===== config.mk =====
export PLATFORM = ihp-sg13g2
export DESIGN_NAME = alu_seq_driver_flat
export DESIGN_NICKNAME = d
export VERILOG_FILES = /design/src/rtl/alu_seq_driver_if.sv /design/src/rtl/alu_seq_driver.sv /design/src/flat_wrapper.sv
export SDC_FILE = /design/constraint.sdc
export NUM_CORES = 1
export LEC_CHECK = 0
export ABC_AREA = 1
export BUFFER_PORTS_ARGS = -buffer_cell sg13g2_buf_4
export CORE_ASPECT_RATIO = 0.6
export CORE_UTILIZATION = 23
export CTS_BUF_LIST = sg13g2_buf_2 sg13g2_buf_4 sg13g2_buf_8
export DETAILED_ROUTE_END_ITERATION = 10
export SKIP_CTS_REPAIR_TIMING = 1
export SLEW_MARGIN = 20
export SYNTH_ARGS = -nofsm -noshare
export SYNTH_HDL_FRONTEND = slang
export SYNTH_SLANG_ARGS = --single-unit

===== constraint.sdc =====
create_clock -name clk -period 3.1 [get_ports clk]
set_clock_uncertainty 0.2 [all_clocks]
set_input_delay 0.93 -clock clk [delete_from_list [all_inputs] [get_ports clk]]
set_output_delay 0.93 -clock clk [all_outputs]
set_load 0.02 [all_outputs]

===== src/rtl/alu_seq_driver_if.sv =====
// Command and result handshake bundle for alu_seq_driver.
interface alu_seq_driver_if #(
  parameter int unsigned WIDTH = 4,
  parameter int unsigned SEL_W = 3
);
  logic             cmd_valid;
  logic             cmd_ready;
  logic             cmd_load;
  logic [SEL_W-1:0] cmd_sel;
  logic [WIDTH-1:0] cmd_b;
  logic             res_valid;
  logic             res_ready;
  logic [WIDTH-1:0] res_data;

  // Command issuer / result consumer side
  modport master (
    output cmd_valid, cmd_load, cmd_sel, cmd_b, res_ready,
    input  cmd_ready, res_valid, res_data
  );

  // Sequencer side
  modport slave (
    input  cmd_valid, cmd_load, cmd_sel, cmd_b, res_ready,
    output cmd_ready, res_valid, res_data
  );
endinterface


===== src/rtl/alu_seq_driver.sv =====
// Sequential initiator for the 4-bit combinational ALU: loads or executes
// commands against an internal accumulator and returns each result.
// Optional macro ALU_SEQ_CHECK_EN builds a reference ALU that flags a
// sticky chk_err when the sampled alu_y disagrees with the expected value.
module alu_seq_driver #(
  parameter int unsigned WIDTH  = 4,
  parameter int unsigned SEL_W  = 3,
  parameter int unsigned SETTLE = 1
) (
  input  logic             clk,
  input  logic             reset,
  alu_seq_driver_if.slave  bus,
  output logic [WIDTH-1:0] alu_a,
  output logic [WIDTH-1:0] alu_b,
  output logic [SEL_W-1:0] alu_sel,
  input  logic [WIDTH-1:0] alu_y,
  output logic [WIDTH-1:0] acc,
  output logic             chk_err
);

  localparam int unsigned CNT_W = 4;

  typedef enum logic [1:0] {
    IDLE    = 2'd0,
    DRIVE   = 2'd1,
    CAPTURE = 2'd2,
    RESP    = 2'd3
  } state_e;

  state_e           state_q, state_d;
  logic [WIDTH-1:0] acc_q, acc_d;
  logic [WIDTH-1:0] alu_a_q, alu_a_d;
  logic [WIDTH-1:0] alu_b_q, alu_b_d;
  logic [SEL_W-1:0] alu_sel_q, alu_sel_d;
  logic [WIDTH-1:0] res_data_q, res_data_d;
  logic             res_valid_q, res_valid_d;
  logic             cmd_ready_q, cmd_ready_d;
  logic [CNT_W-1:0] cnt_q, cnt_d;
  logic             chk_err_q, chk_err_d;

`ifdef ALU_SEQ_CHECK_EN
  // Team ALU op table, used only to cross-check the external ALU
  function automatic logic [WIDTH-1:0] ref_y(
    input logic [WIDTH-1:0] a,
    input logic [WIDTH-1:0] b,
    input logic [SEL_W-1:0] sel
  );
    logic [WIDTH-1:0] y;
    y = '0;
    case (sel)
      SEL_W'(0): y = a & b;
      SEL_W'(1): y = a | b;
      SEL_W'(2): y = a + b;
      SEL_W'(3): y = '0;
      SEL_W'(4): y = a & ~b;
      SEL_W'(5): y = a | ~b;
      SEL_W'(6): y = a - b;
      SEL_W'(7): y = (a < b) ? WIDTH'(1) : '0;
      default:   y = '0;
    endcase
    return y;
  endfunction
`endif

  // State register and all datapath flops, synchronous reset
  always_ff @(posedge clk) begin
    if (reset) begin
      state_q     <= IDLE;
      acc_q       <= '0;
      alu_a_q     <= '0;
      alu_b_q     <= '0;
      alu_sel_q   <= '0;
      res_data_q  <= '0;
      res_valid_q <= 1'b0;
      cmd_ready_q <= 1'b1;
      cnt_q       <= '0;
      chk_err_q   <= 1'b0;
    end else begin
      state_q     <= state_d;
      acc_q       <= acc_d;
      alu_a_q     <= alu_a_d;
      alu_b_q     <= alu_b_d;
      alu_sel_q   <= alu_sel_d;
      res_data_q  <= res_data_d;
      res_valid_q <= res_valid_d;
      cmd_ready_q <= cmd_ready_d;
      cnt_q       <= cnt_d;
      chk_err_q   <= chk_err_d;
    end
  end

  // Next-state and datapath updates; every register holds by default
  always_comb begin
    state_d     = state_q;
    acc_d       = acc_q;
    alu_a_d     = alu_a_q;
    alu_b_d     = alu_b_q;
    alu_sel_d   = alu_sel_q;
    res_data_d  = res_data_q;
    res_valid_d = res_valid_q;
    cmd_ready_d = cmd_ready_q;
    cnt_d       = cnt_q;
    chk_err_d   = chk_err_q;

    case (state_q)
      IDLE: begin
        if (bus.cmd_valid && cmd_ready_q) begin
          cmd_ready_d = 1'b0;
          if (bus.cmd_load) begin
            acc_d       = bus.cmd_b;
            res_data_d  = bus.cmd_b;
            res_valid_d = 1'b1;
            state_d     = RESP;
          end else begin
            alu_a_d   = acc_q;
            alu_b_d   = bus.cmd_b;
            alu_sel_d = bus.cmd_sel;
            cnt_d     = CNT_W'(SETTLE - 1);
            state_d   = DRIVE;
          end
        end
      end
      DRIVE: begin
        if (cnt_q == '0) begin
          state_d = CAPTURE;
        end else begin
          cnt_d = cnt_q - CNT_W'(1);
        end
      end
      CAPTURE: begin
        acc_d       = alu_y;
        res_data_d  = alu_y;
        res_valid_d = 1'b1;
        state_d     = RESP;
`ifdef ALU_SEQ_CHECK_EN
        if (alu_y != ref_y(alu_a_q, alu_b_q, alu_sel_q)) begin
          chk_err_d = 1'b1;
        end
`endif
      end
      RESP: begin
        if (bus.res_ready) begin
          res_valid_d = 1'b0;
          cmd_ready_d = 1'b1;
          state_d     = IDLE;
        end
      end
      default: begin
        state_d     = IDLE;
        res_valid_d = 1'b0;
        cmd_ready_d = 1'b1;
      end
    endcase
  end

  assign bus.cmd_ready = cmd_ready_q;
  assign bus.res_valid = res_valid_q;
  assign bus.res_data  = res_data_q;
  assign alu_a         = alu_a_q;
  assign alu_b         = alu_b_q;
  assign alu_sel       = alu_sel_q;
  assign acc           = acc_q;
`ifdef ALU_SEQ_CHECK_EN
  assign chk_err       = chk_err_q;
`else
  assign chk_err       = 1'b0;
`endif

endmodule


===== src/flat_wrapper.sv =====
// flat-port wrapper written by rule: the top's interface ports become plain ports
module alu_seq_driver_flat 
#(
  parameter int unsigned WIDTH  = 4,
  parameter int unsigned SEL_W  = 3,
  parameter int unsigned SETTLE = 1
)
  (clk, reset, alu_a, alu_b, alu_sel, alu_y, acc, chk_err, bus_cmd_valid, bus_cmd_load, bus_cmd_sel, bus_cmd_b, bus_res_ready, bus_cmd_ready, bus_res_valid, bus_res_data);
  alu_seq_driver_if #(.WIDTH(WIDTH), .SEL_W(SEL_W)) bus_i ();
  input  logic clk;
  input  logic reset;
  output logic [WIDTH-1:0] alu_a;
  output logic [WIDTH-1:0] alu_b;
  output logic [SEL_W-1:0] alu_sel;
  input  logic [WIDTH-1:0] alu_y;
  output logic [WIDTH-1:0] acc;
  output logic chk_err;
  input wire logic [$bits(bus_i.cmd_valid)-1:0] bus_cmd_valid;
  input wire logic [$bits(bus_i.cmd_load)-1:0] bus_cmd_load;
  input wire logic [$bits(bus_i.cmd_sel)-1:0] bus_cmd_sel;
  input wire logic [$bits(bus_i.cmd_b)-1:0] bus_cmd_b;
  input wire logic [$bits(bus_i.res_ready)-1:0] bus_res_ready;
  output wire logic [$bits(bus_i.cmd_ready)-1:0] bus_cmd_ready;
  output wire logic [$bits(bus_i.res_valid)-1:0] bus_res_valid;
  output wire logic [$bits(bus_i.res_data)-1:0] bus_res_data;
  assign bus_i.cmd_valid = bus_cmd_valid;
  assign bus_i.cmd_load = bus_cmd_load;
  assign bus_i.cmd_sel = bus_cmd_sel;
  assign bus_i.cmd_b = bus_cmd_b;
  assign bus_i.res_ready = bus_res_ready;
  assign bus_cmd_ready = bus_i.cmd_ready;
  assign bus_res_valid = bus_i.res_valid;
  assign bus_res_data = bus_i.res_data;
  alu_seq_driver #(.WIDTH(WIDTH), .SEL_W(SEL_W), .SETTLE(SETTLE)) u_core (.clk(clk), .reset(reset), .bus(bus_i), .alu_a(alu_a), .alu_b(alu_b), .alu_sel(alu_sel), .alu_y(alu_y), .acc(acc), .chk_err(chk_err));
endmodule

===== ihp-sg13g2_excerpts/config.mk =====
# Some lines of ihp-sg13g2/config.mk
# A value set with ?= is a default, which the design's own settings replace.
export DONT_USE_CELLS += \
sg13g2_lgcp_1 \
sg13g2_sighold \
sg13g2_slgcp_1 \
sg13g2_dfrbp_2
export IO_PLACER_V ?= Metal2
export IO_PLACER_H ?= Metal3
export CORE_MARGIN ?= 17.5
export PLACE_DENSITY ?= 0.65
export MIN_ROUTING_LAYER    ?= Metal2
export MAX_ROUTING_LAYER    ?= Metal5

===== ihp-sg13g2_excerpts/tech.lef =====
# Some lines of ihp-sg13g2/lef/sg13g2_tech.lef
LAYER Metal2
  TYPE ROUTING ;
  DIRECTION VERTICAL ;
  PITCH 0.48 ;
  WIDTH 0.20 ;
END Metal2
LAYER Metal3
  TYPE ROUTING ;
  DIRECTION HORIZONTAL ;
  PITCH 0.42 ;
  WIDTH 0.20 ;
END Metal3
LAYER Metal4
  TYPE ROUTING ;
  DIRECTION VERTICAL ;
  PITCH 0.48 ;
  WIDTH 0.20 ;
END Metal4
LAYER Metal5
  TYPE ROUTING ;
  DIRECTION HORIZONTAL ;
  PITCH 0.42 ;
  WIDTH 0.20 ;
END Metal5
# Some lines of ihp-sg13g2/lef/sg13g2_stdcell.lef
SITE CoreSite
  CLASS CORE ;
  SIZE 0.48 BY 3.78 ;
END CoreSite

===== ihp-sg13g2_excerpts/setRC.tcl =====
# Some lines of ihp-sg13g2/setRC.tcl
# Resistance in kohm and capacitance in pF, per um of wire. Final timing uses extracted values instead.
set_layer_rc -layer Metal2 -resistance 2.53519E-03 -capacitance 1.69121E-04
set_layer_rc -layer Metal3 -resistance 1.54329E-03 -capacitance 1.82832E-04
set_layer_rc -layer Metal4 -resistance 6.31424E-04 -capacitance 1.66454E-04
set_layer_rc -layer Metal5 -resistance 6.84051E-04 -capacitance 8.57431E-05
set_wire_rc -signal -resistance 2.07259E-03 -capacitance 1.73072E-04
set_wire_rc -clock -resistance 2.48603E-03 -capacitance 1.44812E-04

===== ihp-sg13g2_excerpts/cells.lib =====
/* An excerpt, not the whole library; the values are those that the flow read. It holds, for a
   selection of cell families, the type with the most total area after synthesis (run 1). Some cells
   of the worst setup path after layout (run 1) are included. Delay tables are given for some arcs
   of that path, cut to the rows and columns near its slews and loads. Of an arc's conditions, only
   those that set its delay on the path are kept. Further tables are examples, with their first few
   index points only. Other cells, attributes and tables are omitted. */
/* ihp-sg13g2/lib/sg13g2_stdcell_typ_1p20V_25C.lib */
library (sg13g2_stdcell_typ_1p20V_25C) {
  delay_model : table_lookup;
  capacitive_load_unit (1,pf);
  leakage_power_unit : "1pW";
  time_unit : "1ns";
  voltage_unit : "1V";
  input_threshold_pct_fall : 50;
  input_threshold_pct_rise : 50;
  nom_temperature : 25;
  nom_voltage : 1.2;
  output_threshold_pct_fall : 50;
  output_threshold_pct_rise : 50;
  slew_lower_threshold_pct_fall : 20;
  slew_lower_threshold_pct_rise : 20;
  slew_upper_threshold_pct_fall : 80;
  slew_upper_threshold_pct_rise : 80;
  operating_conditions (sg13g2_stdcell_typ_1p20V_25C) {
    process : 1;
    temperature : 25;
    voltage : 1.2;
  }
  lu_table_template (TIMING_DELAY_7x7ds1) {
    variable_1 : input_net_transition;
    variable_2 : total_output_net_capacitance;
  }
  power_lut_template (passive_POWER_7x1ds1) {
    variable_1 : input_transition_time;
  }
  cell (sg13g2_a21oi_1) {
    area : 9.072;
    cell_leakage_power : 114.477;
    pin (Y) {
      direction : "output";
      function : "!((A1*A2)+B1)";
      timing () {
        related_pin : "B1";
        timing_sense : negative_unate;
        timing_type : combinational;
        when : "(A1 * !A2)";
        cell_fall (TIMING_DELAY_7x7ds1) {
          index_1 ("0.0966, 0.174, 0.3294");
          index_2 ("0.001, 0.0234, 0.039");
          values ( \
            "0.0440485, 0.120523, 0.158282", \
            "0.0556424, 0.155019, 0.199287", \
            "0.0705636, 0.206756, 0.263456" \
          );
        }
      }
    }
    pin (A1) {
      direction : "input";
      capacitance : 0.00301392;
      rise_capacitance : 0.00298592;
      fall_capacitance : 0.00304192;
    }
    pin (A2) {
      direction : "input";
      capacitance : 0.00304949;
      rise_capacitance : 0.00309582;
      fall_capacitance : 0.00300316;
    }
    pin (B1) {
      direction : "input";
      capacitance : 0.00287829;
      rise_capacitance : 0.0029488;
      fall_capacitance : 0.00280779;
    }
  }
  cell (sg13g2_buf_1) {
    area : 7.2576;
    pin (X) {
      direction : "output";
      function : "A";
      timing () {
        related_pin : "A";
        timing_sense : positive_unate;
        timing_type : combinational;
        cell_fall (TIMING_DELAY_7x7ds1) {
          index_1 ("0.0966, 0.174");
          index_2 ("0.0234, 0.039");
          values ( \
            "0.142136, 0.177085", \
            "0.163464, 0.198522" \
          );
        }
      }
    }
    pin (A) {
      direction : "input";
      capacitance : 0.00226339;
      rise_capacitance : 0.00229273;
      fall_capacitance : 0.00223405;
    }
  }
  cell (sg13g2_dfrbpq_1) {
    area : 48.9888;
    cell_leakage_power : 510.516;
    pin (Q) {
      direction : "output";
      function : "IQ";
    }
    pin (CLK) {
      direction : "input";
      capacitance : 0.00276968;
      rise_capacitance : 0.00296935;
      fall_capacitance : 0.00253673;
      internal_power () {
        rise_power (passive_POWER_7x1ds1) {
          index_1 ("0.0186, 0.0966");
          values ( \
            "0.0110468, 0.0106605" \
          );
        }
      }
    }
    pin (D) {
      direction : "input";
      capacitance : 0.00141962;
      rise_capacitance : 0.00140953;
      fall_capacitance : 0.00142972;
    }
    pin (RESET_B) {
      direction : "input";
      capacitance : 0.00508666;
      rise_capacitance : 0.00509659;
      fall_capacitance : 0.00507838;
    }
    ff (IQ,IQN) {
      clear : "RESET_B'";
      clocked_on : "CLK";
      next_state : "D";
    }
  }
  cell (sg13g2_nand2b_2) {
    area : 14.5152;
    pin (Y) {
      direction : "output";
      function : "!(!A_N*B)";
      timing () {
        related_pin : "B";
        timing_sense : negative_unate;
        timing_type : combinational;
        cell_fall (TIMING_DELAY_7x7ds1) {
          index_1 ("0.0186, 0.0966, 0.174");
          index_2 ("0.001, 0.0468");
          values ( \
            "0.0274965, 0.129096", \
            "0.0485484, 0.170376", \
            "0.0602434, 0.206255" \
          );
        }
      }
    }
    pin (A_N) {
      direction : "input";
      capacitance : 0.00219968;
      rise_capacitance : 0.00223209;
      fall_capacitance : 0.00216728;
    }
    pin (B) {
      direction : "input";
      capacitance : 0.00561566;
      rise_capacitance : 0.00570838;
      fall_capacitance : 0.00552294;
    }
  }
  cell (sg13g2_nor2b_2) {
    area : 12.7008;
    pin (Y) {
      direction : "output";
      function : "!(A+!B_N)";
      timing () {
        related_pin : "A";
        timing_sense : negative_unate;
        timing_type : combinational;
        cell_rise (TIMING_DELAY_7x7ds1) {
          index_1 ("0.0186, 0.0966, 0.174");
          index_2 ("0.001, 0.0468, 0.078");
          values ( \
            "0.0307219, 0.166918, 0.257092", \
            "0.0513053, 0.202243, 0.292557", \
            "0.0617032, 0.235822, 0.327424" \
          );
        }
      }
    }
    pin (A) {
      direction : "input";
      capacitance : 0.00567165;
      rise_capacitance : 0.00582798;
      fall_capacitance : 0.00551533;
    }
    pin (B_N) {
      direction : "input";
      capacitance : 0.00268047;
      rise_capacitance : 0.00272502;
      fall_capacitance : 0.00263592;
    }
  }
  cell (sg13g2_o21ai_1) {
    area : 9.072;
    cell_leakage_power : 126.64;
    pin (Y) {
      direction : "output";
      function : "!((A1+A2)*B1)";
      timing () {
        related_pin : "A2";
        timing_sense : negative_unate;
        timing_type : combinational;
        cell_rise (TIMING_DELAY_7x7ds1) {
          index_1 ("0.0966, 0.174");
          index_2 ("0.001, 0.0234");
          values ( \
            "0.0878974, 0.251992", \
            "0.108542, 0.286795" \
          );
        }
      }
    }
    pin (A1) {
      direction : "input";
      capacitance : 0.00337155;
      rise_capacitance : 0.00346418;
      fall_capacitance : 0.00327892;
    }
    pin (A2) {
      direction : "input";
      capacitance : 0.0033406;
      rise_capacitance : 0.00352754;
      fall_capacitance : 0.00315366;
    }
    pin (B1) {
      direction : "input";
      capacitance : 0.00320963;
      rise_capacitance : 0.00329962;
      fall_capacitance : 0.00311964;
    }
  }
}

* The excerpt's cells in the synthesized netlist (run 1)
Instances and area:
- dfrbpq_1 | number 23, area 1126.7 um^2
- a21oi_1 | number 25, area 226.8 um^2
- o21ai_1 | number 18, area 163.3 um^2
- buf_1 | number 6, area 43.5 um^2
- nand2b_2 | number 1, area 14.5 um^2
- nor2b_2 | number 1, area 12.7 um^2
- other types (16) | number 62, area 480.8 um^2
- total | number 136, area 2068.4 um^2

* Worst setup path after layout (run 1), arc by arc
With extracted wires. A load is pins plus wire; the timer also models wire resistance, so a delay can differ from the table's value at that load.
Start of the path: path kind input to register, input arrival 0.9300 ns
Arcs:
- buf_4 | arc A to X, edge in and out rise to rise, input wire delay 0.0001 ns, slew at the input 0.0001 ns, load 0.0088 pF, arc delay 0.0674 ns
- nand2_2 | arc B to Y, edge in and out rise to fall, input wire delay 0.0001 ns, slew at the input 0.0255 ns, load 0.0139 pF, arc delay 0.0639 ns
- nor2b_2 | arc A to Y, edge in and out fall to rise, input wire delay 0.0002 ns, slew at the input 0.0598 ns, load 0.0113 pF, arc delay 0.0740 ns
- nand2b_2 | arc B to Y, edge in and out rise to fall, input wire delay 0.0001 ns, slew at the input 0.0682 ns, load 0.0318 pF, arc delay 0.1175 ns
- buf_1 | arc A to X, edge in and out fall to fall, input wire delay 0.0007 ns, slew at the input 0.1108 ns, load 0.0340 pF, arc delay 0.1696 ns
- o21ai_1 | arc A2 to Y, edge in and out fall to rise, input wire delay 0.0002 ns, slew at the input 0.1110 ns, load 0.0060 pF, arc delay 0.1285 ns
- a21oi_1 | arc B1 to Y, edge in and out rise to fall, input wire delay 0.0001 ns, slew at the input 0.1034 ns, load 0.0027 pF, arc delay 0.0512 ns
At the end point: arrival time 1.6034 ns, data required time 2.9730 ns, setup slack 1.3696 ns

==> results of run 1 <==
-- where the power goes --
group	total [mW]	switching [mW]	internal [mW]
combinational	0.166	0.0892	0.0771
sequential	0.469	0.0204	0.449
clock	0.126	0.0654	0.0605
-- layout make-up --
| cell class | instances | area [um2] | share of cell area, % |
|---|---|---|---|
| Tie cell | 24 | 174 | 6.25 |
| Multi-Input combinational cell | 81 | 735 | 26.4 |
| Clock buffer | 5 | 72.6 | 2.60 |
| Inverter | 21 | 116 | 4.16 |
| Clock inverter | 1 | 5.44 | 0.195 |
| Sequential cell | 23 | 1130 | 40.4 |
| Timing Repair Buffer | 41 | 559 | 20.0 |
-- layout by cell type, fill, tap and decap left out, drive strengths merged --
| master | n |
|---|---|
| nand3 | 4 |
| a21oi | 25 |
| nand2b | 3 |
| nor2 | 6 |
| tielo | 1 |
| inv | 22 |
| dfrbpq | 23 |
| and3 | 1 |
| xnor2 | 2 |
| o21ai | 18 |
| nor3 | 2 |
| nor2b | 7 |
| buf | 46 |
| tiehi | 23 |
| nand2 | 13 |
-- path summary, 6_finish.rpt --
| check | start | to | slack [ps] | cells after the start |
|---|---|---|---|---|
| worst max-delay path | bus_cmd_valid | u_core.alu_a[3]$_SDFFE_PP0P_ | 1370 | 7 |
| worst min-delay path | u_core.alu_a[1]$_SDFFE_PP0P_ | u_core.alu_a[1]$_SDFFE_PP0P_ | 90 | 2 |
| worst max register to register | u_core.state_q[1]$_SDFFE_PP0P_ | u_core.alu_a[3]$_SDFFE_PP0P_ | 1890 | 6 |
| worst min register to register | u_core.alu_a[1]$_SDFFE_PP0P_ | u_core.alu_a[1]$_SDFFE_PP0P_ | 90 | 2 |
-- worst max-delay path, cell delays in order --
cell      delay (ps)
buf_4             70
nand2_2           60
nor2b_2           70
nand2b_2         120
buf_1            170
o21ai_1          130
a21oi_1           50
-- metrics by stage --
stage / setup slack (ps) / power, mW / instances / instance area [um2] / hold slack [ps]
final: 1370 / 0.762 / 196 / 2790 / 92.7
after global routing: 1290 / 0.802 / 196 / 2790 / 110
after CTS: 1360 / 0.770 / 196 / 2790 / 96.3
after detailed placement: 1150 / 0.643 / 190 / 2710 / 83.0
after global placement: 1160 / 0.642 / 190 / 2710 / 78.0
after floorplan: 1440 / 0.567 / 158 / 2230 / 64.1
-- layer usage --
layer / track usage, % / wire [um] / part of all wire [%] / vias up
Metal4: 0 / 15 / 0.38 / 0
Metal2: 7.28 / 1940 / 49 / 393
Metal3: 6.24 / 1990 / 50 / 6
Metal1: - / - / - / 550
Metal5: 0 / 0 / 0 / -
-- registers in the layout, summed over array words and instances, names as in the netlist --
signal	count
u_core.bus.res_valid	1
u_core.alu_sel	3
u_core.cnt_q	4
u_core.bus.cmd_ready	1
u_core.state_q	2
u_core.alu_b	4
u_core.alu_a	4
u_core.bus.res_data	4
-- logic make-up after synthesis --
family | count (synthesis)
buf+inv | 30
other cells | 2
flops | 23
compound gates | 43
xor+xnor | 2
simple gates | 36
==> reports/summary.txt, run 1 <==
Status: finished, final reports clean
Synth area leaders: dfrbpq_1 54%, a21oi_1 11%, o21ai_1 7.9%
Critical path data arrival time: 1600 ps
Final Core Density: 31.8%
Share of cells above drive strength 1: 24.0%
Pwr dens: 273 nW/um2
Count leader, synth: a21oi_1
Maximum vdd ir drop: 2.39 mV
Vias in the first global route: 1,055
CTS sink cnt: 23
Hold Path Class: flip-flop to flip-flop
Leakage: 385 nW
Req. time, crit path: 2970 ps
Critical Path Sink Type: flip-flop
Crit Path Class: primary input to flip-flop
Worst-path fanout max: 8
Initial DRC Count: 35
First-pass GRT wire length: 6340 um
Io pins: 38
Yosys warning total: 1
Fin nets: 213
Clock H-tree levels: 2
First drt pass iteration count: 4
Top-area cell type share of the netlist area: 54.5%
GPL Wtd Cong: 0.464
Max-Cap Viols: 0
Mapped Cells: 136
Yosys reg bits: 23
RSZ-0062 raised after global routing: false
Most frequent cells after synthesis: 25 x a21oi_1, 23 x dfrbpq_1, 20 x inv_1
Residual DRC: 0
PortBufs: 36
Post-synthesis area per instance: 15.2 um2
Max-slew violation count: 0
Die width: 157 um
Final Cycle Share: 55.8%
Final WL: 3940 um
Simple-gate area share of the yosys netlist: 15.3%
Rows: 19
Crit path launch type: primary input
Clk Tree Root Cell: buf_4
Xor and xnor fraction of the mapped netlist area: 1.40%
Longest Clk Path Bufs: 2
Fin Setup TNS: 0 ps
Pin count of the biggest net entering global routing: 9
Compound-cell area share of the yosys netlist: 18.9%
GR Overflow Total: 0
Final Hold Viols: 0
Clock-pin slew on the worst setup and hold paths: 40 ps
Post-Syn Area: 2070 um2
CTS Buf Count: 5
Tmin final: 1730 ps
Most common flop cell mapped by yosys: dfrbpq_1
Std-Cell Core Area: 8760 um2
Clock Latency Late Sink: 190 ps
Dpl hpwl: 3340 um
TritonCTS clock tree: done
Detail Route Antenna Nets: 0
Via count of the routed design: 949
N_diodes: 0
Seq/Total Area, Yosys: 54.5%
Fmax: 0.578 GHz
P&R area growth vs syn: 34.8%
Rel. slew slack: 86.2%
Vias per cell: 4.84
Area leader, netlist: dfrbpq_1
Synth cell types: 22
Worst-Margin Slew: 347 ps
Final setup fails: 0
Filler Cell Count: 599
Die height: 108 um
Multiplexer share of the synthesized area: 0%
Max-fanout violation count: 0
GRT Resource Usage Total: 3.36%
WL/cell: 20.1 um
Area of the die: 17,100 um2
Tapcells: 0
Main combinational cell family by area after synthesis: compound AO/OA/AOI/OAI gates
Initial antenna violation count: 0
Starting Density: 23.6%
No activity file was read; power rests on OpenSTA's default activity.
==> run 2: changes to the inputs <==
==> constraint.sdc (replaced) <==
create_clock -name clk -period 1.51 [get_ports clk]
set_clock_uncertainty 0.2 [all_clocks]
set_input_delay 0.453 -clock clk [delete_from_list [all_inputs] [get_ports clk]]
set_output_delay 0.453 -clock clk [all_outputs]
set_load 0.02 [all_outputs]
==> run 2 against run 1 <==
Non-clock buffer count is 4 higher. Cell count is 2.0% higher. Sequential share of layout area is 0.47 points lower. Via count is 3.5% higher. Routed wire length is 1.5% lower. Largest power group unchanged. Critical path type is now flip-flop to output port. Combinational power is 110% higher. Sequential power is 110% higher. Critical path depth is 6 lower.
==> reports/summary.txt, run 2 (same netlist as run 1, synthesis figures left out) <==
TritonCTS clock tree: done (unchanged)
Worst path buffer plus inverter count: 1 (was 2)
Crit Path Class: flip-flop to output port (was primary input to flip-flop)
PortBufs: 36 (unchanged)
GR Overflow Total: 0 (unchanged)
First drt pass iteration count: 4 (unchanged)
CP top delay family: flip-flops (was simple AND/OR/NAND/NOR gates)
Fmax: 0.827 GHz
Critical path data arrival time: 560 ps (was 1600 ps)
Clock H-tree levels: 2 (unchanged)
WL Metal4: 39 um (was 15 um)
Share of cells above drive strength 1: 24.5% (was 24.0%)
Final WL: 3890 um (was 3940 um)
Die height: 108 um (unchanged)
Fin nets: 217 (was 213)
RSZ-0062 raised after global routing: false (unchanged)
Max-Cap Viols: 0 (unchanged)
CP Capture Point: bus_res_data[2] (was u_core.alu_a[3]$_SDFFE_PP0P_)
CP Depth: 1 (was 7)
Flop-to-flop setup slack: 370 ps (was 1890 ps)
Crit path launch type: flip-flop (was primary input)
WL/cell: 19.4 um (was 20.1 um)
Area of the die: 17,100 um2 (unchanged)
Initial antenna violation count: 0 (unchanged)
Rel. slew slack: 93.8% (was 86.2%)
Final setup fails: 0 (unchanged)
Hold Path Class: flip-flop to flip-flop (unchanged)
Tapcells: 0 (unchanged)
GR Layer Usage Metal3: 5.95% (was 6.24%)
Maximum vdd ir drop: 6.53 mV (was 2.39 mV)
WL Metal2: 1900 um (was 1940 um)
CTS sink cnt: 23 (unchanged)
Req. time, crit path: 860 ps (was 2970 ps)
GPL Wtd Cong: 0.464 (about the same)
Fin Setup TNS: 0 ps (unchanged)
Initial DRC Count: 65 (was 35)
Final Hold Viols: 0 (unchanged)
Max-slew violation count: 0 (unchanged)
Vias per cell: 4.91 (was 4.84)
Clk Tree Root Cell: buf_4 (unchanged)
Tmin final: 1210 ps
P&R area growth vs syn: 36.4% (was 34.8%)
Critical Path Sink Type: output port (was flip-flop)
Pwr dens: 557 nW/um2 (was 273 nW/um2)
Most frequent cells in the layout: 41 x buf_4, 25 x a21oi_1, 23 x dfrbpq_1, 23 x tiehi, 21 x inv_1 (unchanged)
Die width: 157 um (unchanged)
Worst-Margin Slew: 156 ps (was 347 ps)
Final Cycle Share: 80.1%
Dpl hpwl: 3340 um (about the same)
Vias in the first global route: 1,048 (was 1,055)
Longest Clk Path Bufs: 2 (unchanged)
Clock Latency Late Sink: 190 ps (about the same)
Rows: 19 (unchanged)
Io pins: 38 (unchanged)
CP cell instances: buf_4 (was buf_4, nand2_2, nor2b_2, nand2b_2, buf_1, o21ai_1, a21oi_1)
Clock-pin slew on the worst setup and hold paths: 50 ps (was 40 ps)
CTS Buf Count: 5 (unchanged)
Detail Route Antenna Nets: 0 (unchanged)
N_diodes: 0 (unchanged)
Placed cell area: 2740 um2 (was 2710 um2)
Residual DRC: 0 (unchanged)
Std-Cell Core Area: 8760 um2 (unchanged)
First-pass GRT wire length: 6280 um (was 6340 um)
Status: finished, final reports clean (unchanged)
Max-fanout violation count: 0 (unchanged)
Slowest stage delay, CP: 240 ps (was 170 ps)
Worst setup startpoint: u_core.bus.res_data[2]$_SDFFE_PP0P_ (was bus_cmd_valid)
Design Area, Final: 2820 um2 (was 2790 um2)
Slowest CP cell: dfrbpq_1 (was buf_1)
Leakage: 386 nW (was 385 nW)
Metal2 GRT Util: 7.20% (was 7.28%)
Routed wl Metal3: 1950 um (was 1990 um)
Pin count of the biggest net entering global routing: 9 (unchanged)
Grt Metal4 use: 0% (unchanged)
Via count of the routed design: 982 (was 949)
GRT Resource Usage Total: 3.26% (was 3.36%)
Most common cell after layout, fill and taps aside: buf_4 (unchanged)
Grt peak-use layer: Metal2 (unchanged)
RR Endpoint: u_core.alu_sel[2]$_SDFFE_PP0P_ (was u_core.alu_a[3]$_SDFFE_PP0P_)
Starting Density: 23.6% (unchanged)
R2R Path Start: u_core.state_q[1]$_SDFFE_PP0P_ (unchanged)
Worst-path fanout max: 4 (was 8)
Worst reg-to-reg path cell count: 6 (unchanged)
## run 2: report_power, final
group	internal, mW	total (mW)	switching (mW)
Sequential	0.921	0.963	0.0419
Clock	0.124	0.258	0.133
Combinational	0.164	0.349	0.185
## run 2: final cells by class
class / count / area (um2)
Sequential cell: 23 / 1130
Timing Repair Buffer: 45 / 591
Clock inverter: 1 / 5.44
Tie cell: 24 / 174
Fill cell: 579 / 5930
Multi-Input combinational cell: 81 / 735
Inverter: 21 / 116
Clock buffer: 5 / 72.6
## run 2: worst min-delay path by stage
stage	startpoint	to	slack [ps]	depth (start not counted)
CTS	u_core.cnt_q[3]$_SDFFE_PP0P_	u_core.cnt_q[3]$_SDFFE_PP0P_	90	1
global placement	u_core.cnt_q[3]$_SDFFE_PP0P_	u_core.cnt_q[3]$_SDFFE_PP0P_	80	1
global route	u_core.cnt_q[3]$_SDFFE_PP0P_	u_core.cnt_q[3]$_SDFFE_PP0P_	110	1
floorplan	u_core.cnt_q[3]$_SDFFE_PP0P_	u_core.cnt_q[3]$_SDFFE_PP0P_	60	1
finish	u_core.cnt_q[3]$_SDFFE_PP0P_	u_core.cnt_q[3]$_SDFFE_PP0P_	90	1
detailed placement	u_core.cnt_q[3]$_SDFFE_PP0P_	u_core.cnt_q[3]$_SDFFE_PP0P_	80	1
## run 2: metrics by stage
step	worst slack, ps	power [mW]	instances	utilization [%]	hold slack [ps]
5_1_grt	242	1.65	200	32.2	109
6_report	300	1.57	200	32.2	90.1
3_5_place_dp	127	1.33	194	31.3	77.3
4_1_cts	291	1.59	200	32.2	90.7
3_3_place_gp	143	1.32	194	31.3	75.6
2_1_floorplan	326	1.16	158	-	64.1
## run 2: per-layer routing
metal   share of wire (%)  up-vias
Metal1                  -      556
Metal3                 50       11
Metal2                 49      415
Metal5                  0        -
Metal4                1.0        0
==> run 3: changes to the inputs <==
==> constraint.sdc (replaced) <==
create_clock -name clk -period 1.3 [get_ports clk]
set_clock_uncertainty 0.2 [all_clocks]
set_input_delay 0.39 -clock clk [delete_from_list [all_inputs] [get_ports clk]]
set_output_delay 0.39 -clock clk [all_outputs]
set_load 0.02 [all_outputs]
==> run 3 against run 2 <==
Register-to-register slack worse by 190 ps. Critical path type unchanged. Largest power group unchanged. Clock power up 16%. Core utilization rose by 0.29 points. Final area up 0.90%. Largest cell class unchanged. Critical path depth is the same. Clock-buffer cell count did not move.
==> reports/summary.txt, run 3 (same netlist as run 1, synthesis figures left out) <==
Worst-path fanout max: 4 (unchanged)
Pwr dens: 645 nW/um2 (was 557 nW/um2)
Filler Cell Count: 578 (was 579)
Longest Clk Path Bufs: 2 (unchanged)
R2R Path Start: u_core.state_q[1]$_SDFFE_PP0P_ (unchanged)
Most common cell after layout, fill and taps aside: buf_4 (unchanged)
Final Core Density: 32.5% (was 32.2%)
Std-Cell Core Area: 8760 um2 (unchanged)
Crit Path Class: flip-flop to output port (unchanged)
WL/cell: 20.3 um (was 19.4 um)
GRT Resource Usage Total: 3.42% (was 3.26%)
Final Hold Viols: 0 (unchanged)
Hold Path Class: flip-flop to flip-flop (unchanged)
Fin nets: 219 (was 217)
Worst setup startpoint: u_core.bus.res_data[2]$_SDFFE_PP0P_ (unchanged)
Status: finished, final reports clean (unchanged)
CP top delay family: flip-flops (unchanged)
Worst setup margin: 152 ps (was 300 ps)
Residual DRC: 0 (unchanged)
CP Depth: 1 (unchanged)
Rows: 19 (unchanged)
CTS sink cnt: 23 (unchanged)
N_diodes: 0 (unchanged)
Clock-pin slew on the worst setup and hold paths: 40 ps (was 50 ps)
Area of the die: 17,100 um2 (unchanged)
Max-fanout violation count: 0 (unchanged)
Clock share of power: 16.2% (was 16.4%)
Die width: 157 um (unchanged)
Worst path buffer plus inverter count: 1 (unchanged)
Io pins: 38 (unchanged)
Fmax: 0.871 GHz
Tapcells: 0 (unchanged)
Starting Density: 23.6% (unchanged)
Vias per cell: 4.99 (was 4.91)
Psw: 0.421 mW (was 0.361 mW)
Flop-to-flop setup slack: 180 ps (was 370 ps)
Maximum vdd ir drop: 4.11 mV (was 6.53 mV)
Initial antenna violation count: 0 (unchanged)
Detail Route Antenna Nets: 0 (unchanged)
Clock H-tree levels: 2 (unchanged)
Worst reg-to-reg path cell count: 6 (unchanged)
RSZ-0062 raised after global routing: false (unchanged)
Final setup fails: 0 (unchanged)
Worst-Margin Slew: 138 ps (was 156 ps)
Pin count of the biggest net entering global routing: 9 (unchanged)
Dpl hpwl: 3460 um (was 3340 um)
HP Start: u_core.cnt_q[3]$_SDFFE_PP0P_ (unchanged)
GPL Wtd Cong: 0.466 (was 0.464)
Clk Tree Root Cell: buf_4 (unchanged)
P&R area growth vs syn: 37.6% (was 36.4%)
CP cell instances: buf_4 (unchanged)
Fin Setup TNS: 0 ps (unchanged)
Critical path data arrival time: 560 ps (about the same)
Die height: 108 um (unchanged)
Final Cycle Share: 88.3%
Share of cells above drive strength 1: 25.7% (was 24.5%)
Placed insts: 196 (was 194)
Via count of the routed design: 1,007 (was 982)
CP Capture Point: acc[2] (was bus_res_data[2])
Max-Cap Viols: 0 (unchanged)
Slowest CP cell: dfrbpq_1 (unchanged)
Initial DRC Count: 51 (was 65)
Clock Latency Late Sink: 190 ps (about the same)
Req. time, crit path: 710 ps (was 860 ps)
Max-slew violation count: 0 (unchanged)
Rel. slew slack: 94.5% (was 93.8%)
Non-Filler Instances: 202 (was 200)
Combinational share of power: 22.8% (was 22.2%)
Pre-CTS setup slack: 5.95 ps (was 127 ps)
First-pass GRT wire length: 6490 um (was 6280 um)
Slowest stage delay, CP: 240 ps (about the same)
PortBufs: 36 (unchanged)
Crit path launch type: flip-flop (unchanged)
Final WL: 4100 um (was 3890 um)
Cell-internal power: 1.41 mW (was 1.21 mW)
Tmin final: 1150 ps
CTS Buf Count: 5 (unchanged)
TritonCTS clock tree: done (unchanged)
Sequential cell fraction of total power: 61.0% (was 61.4%)
First drt pass iteration count: 3 (was 4)
GR Overflow Total: 0 (unchanged)
Vias in the first global route: 1,036 (was 1,048)
Critical Path Sink Type: output port (unchanged)
Most frequent cells in the layout: 42 x buf_4, 25 x a21oi_1, 23 x dfrbpq_1, 23 x tiehi, 21 x inv_1 (was 41 x buf_4, 25 x a21oi_1, 23 x dfrbpq_1, 23 x tiehi, 21 x inv_1)
RR Endpoint: u_core.alu_sel[1]$_SDFFE_PP0P_ (was u_core.alu_sel[2]$_SDFFE_PP0P_)
Leakage: 386 nW (about the same)
Switching Fraction: 22.9% (was 23.0%)
Min Hold Slack: 82.5 ps (was 90.1 ps)
## run 3: cell types whose count changed in the layout (fill, tap and decap cells not counted)
cell | before | now
buf_2 | 2 | 4
buf_4 | 41 | 42
buf_1 | 7 | 6
## run 3: power by group through the flow
stage / Clock, mW / Sequential, mW / Combinational (mW)
floorplan: 0 / 1.16 / 0.193
CTS: 0.305 / 1.12 / 0.425
global placement: 0 / 1.13 / 0.418
finish: 0.298 / 1.12 / 0.419
detailed placement: 0 / 1.13 / 0.423
global route: 0.330 / 1.13 / 0.465
## run 3: worst min path at each step
stage / end / slack [ps] / cells past startpoint
floorplan: u_core.cnt_q[3]$_SDFFE_PP0P_ / 60 / 1
global placement: u_core.cnt_q[3]$_SDFFE_PP0P_ / 80 / 1
detailed placement: u_core.cnt_q[3]$_SDFFE_PP0P_ / 80 / 1
CTS: u_core.cnt_q[3]$_SDFFE_PP0P_ / 90 / 1
global route: u_core.cnt_q[3]$_SDFFE_PP0P_ / 100 / 1
finish: u_core.cnt_q[3]$_SDFFE_PP0P_ / 80 / 1
## run 3: cell type report
cell class | count | area, um2 | share of cell area (%)
clock buffer | 5 | 72.6 | 2.55
clock inverter | 1 | 5.44 | 0.191
inverter | 21 | 116 | 4.08
tie | 24 | 174 | 6.12
sequential | 23 | 1130 | 39.6
timing repair buffer | 47 | 617 | 21.7
multi-input combinational | 81 | 735 | 25.8
## run 3: routing by layer
metal | up-vias | wire length [um] | GRT usage (%)
Metal5 | - | 0 | 0
Metal4 | 0 | 16 | 0
Metal3 | 6 | 2030 | 6.08
Metal2 | 439 | 2050 | 7.72
Metal1 | 562 | - | -
## run 3: per-stage QoR
stage          power, mW  instance area [um2]
6_report            1.84                 2850
5_1_grt             1.92                 2850
4_1_cts             1.85                 2850
3_5_place_dp        1.56                 2770
3_3_place_gp        1.55                 2770
2_1_floorplan       1.35                 2230
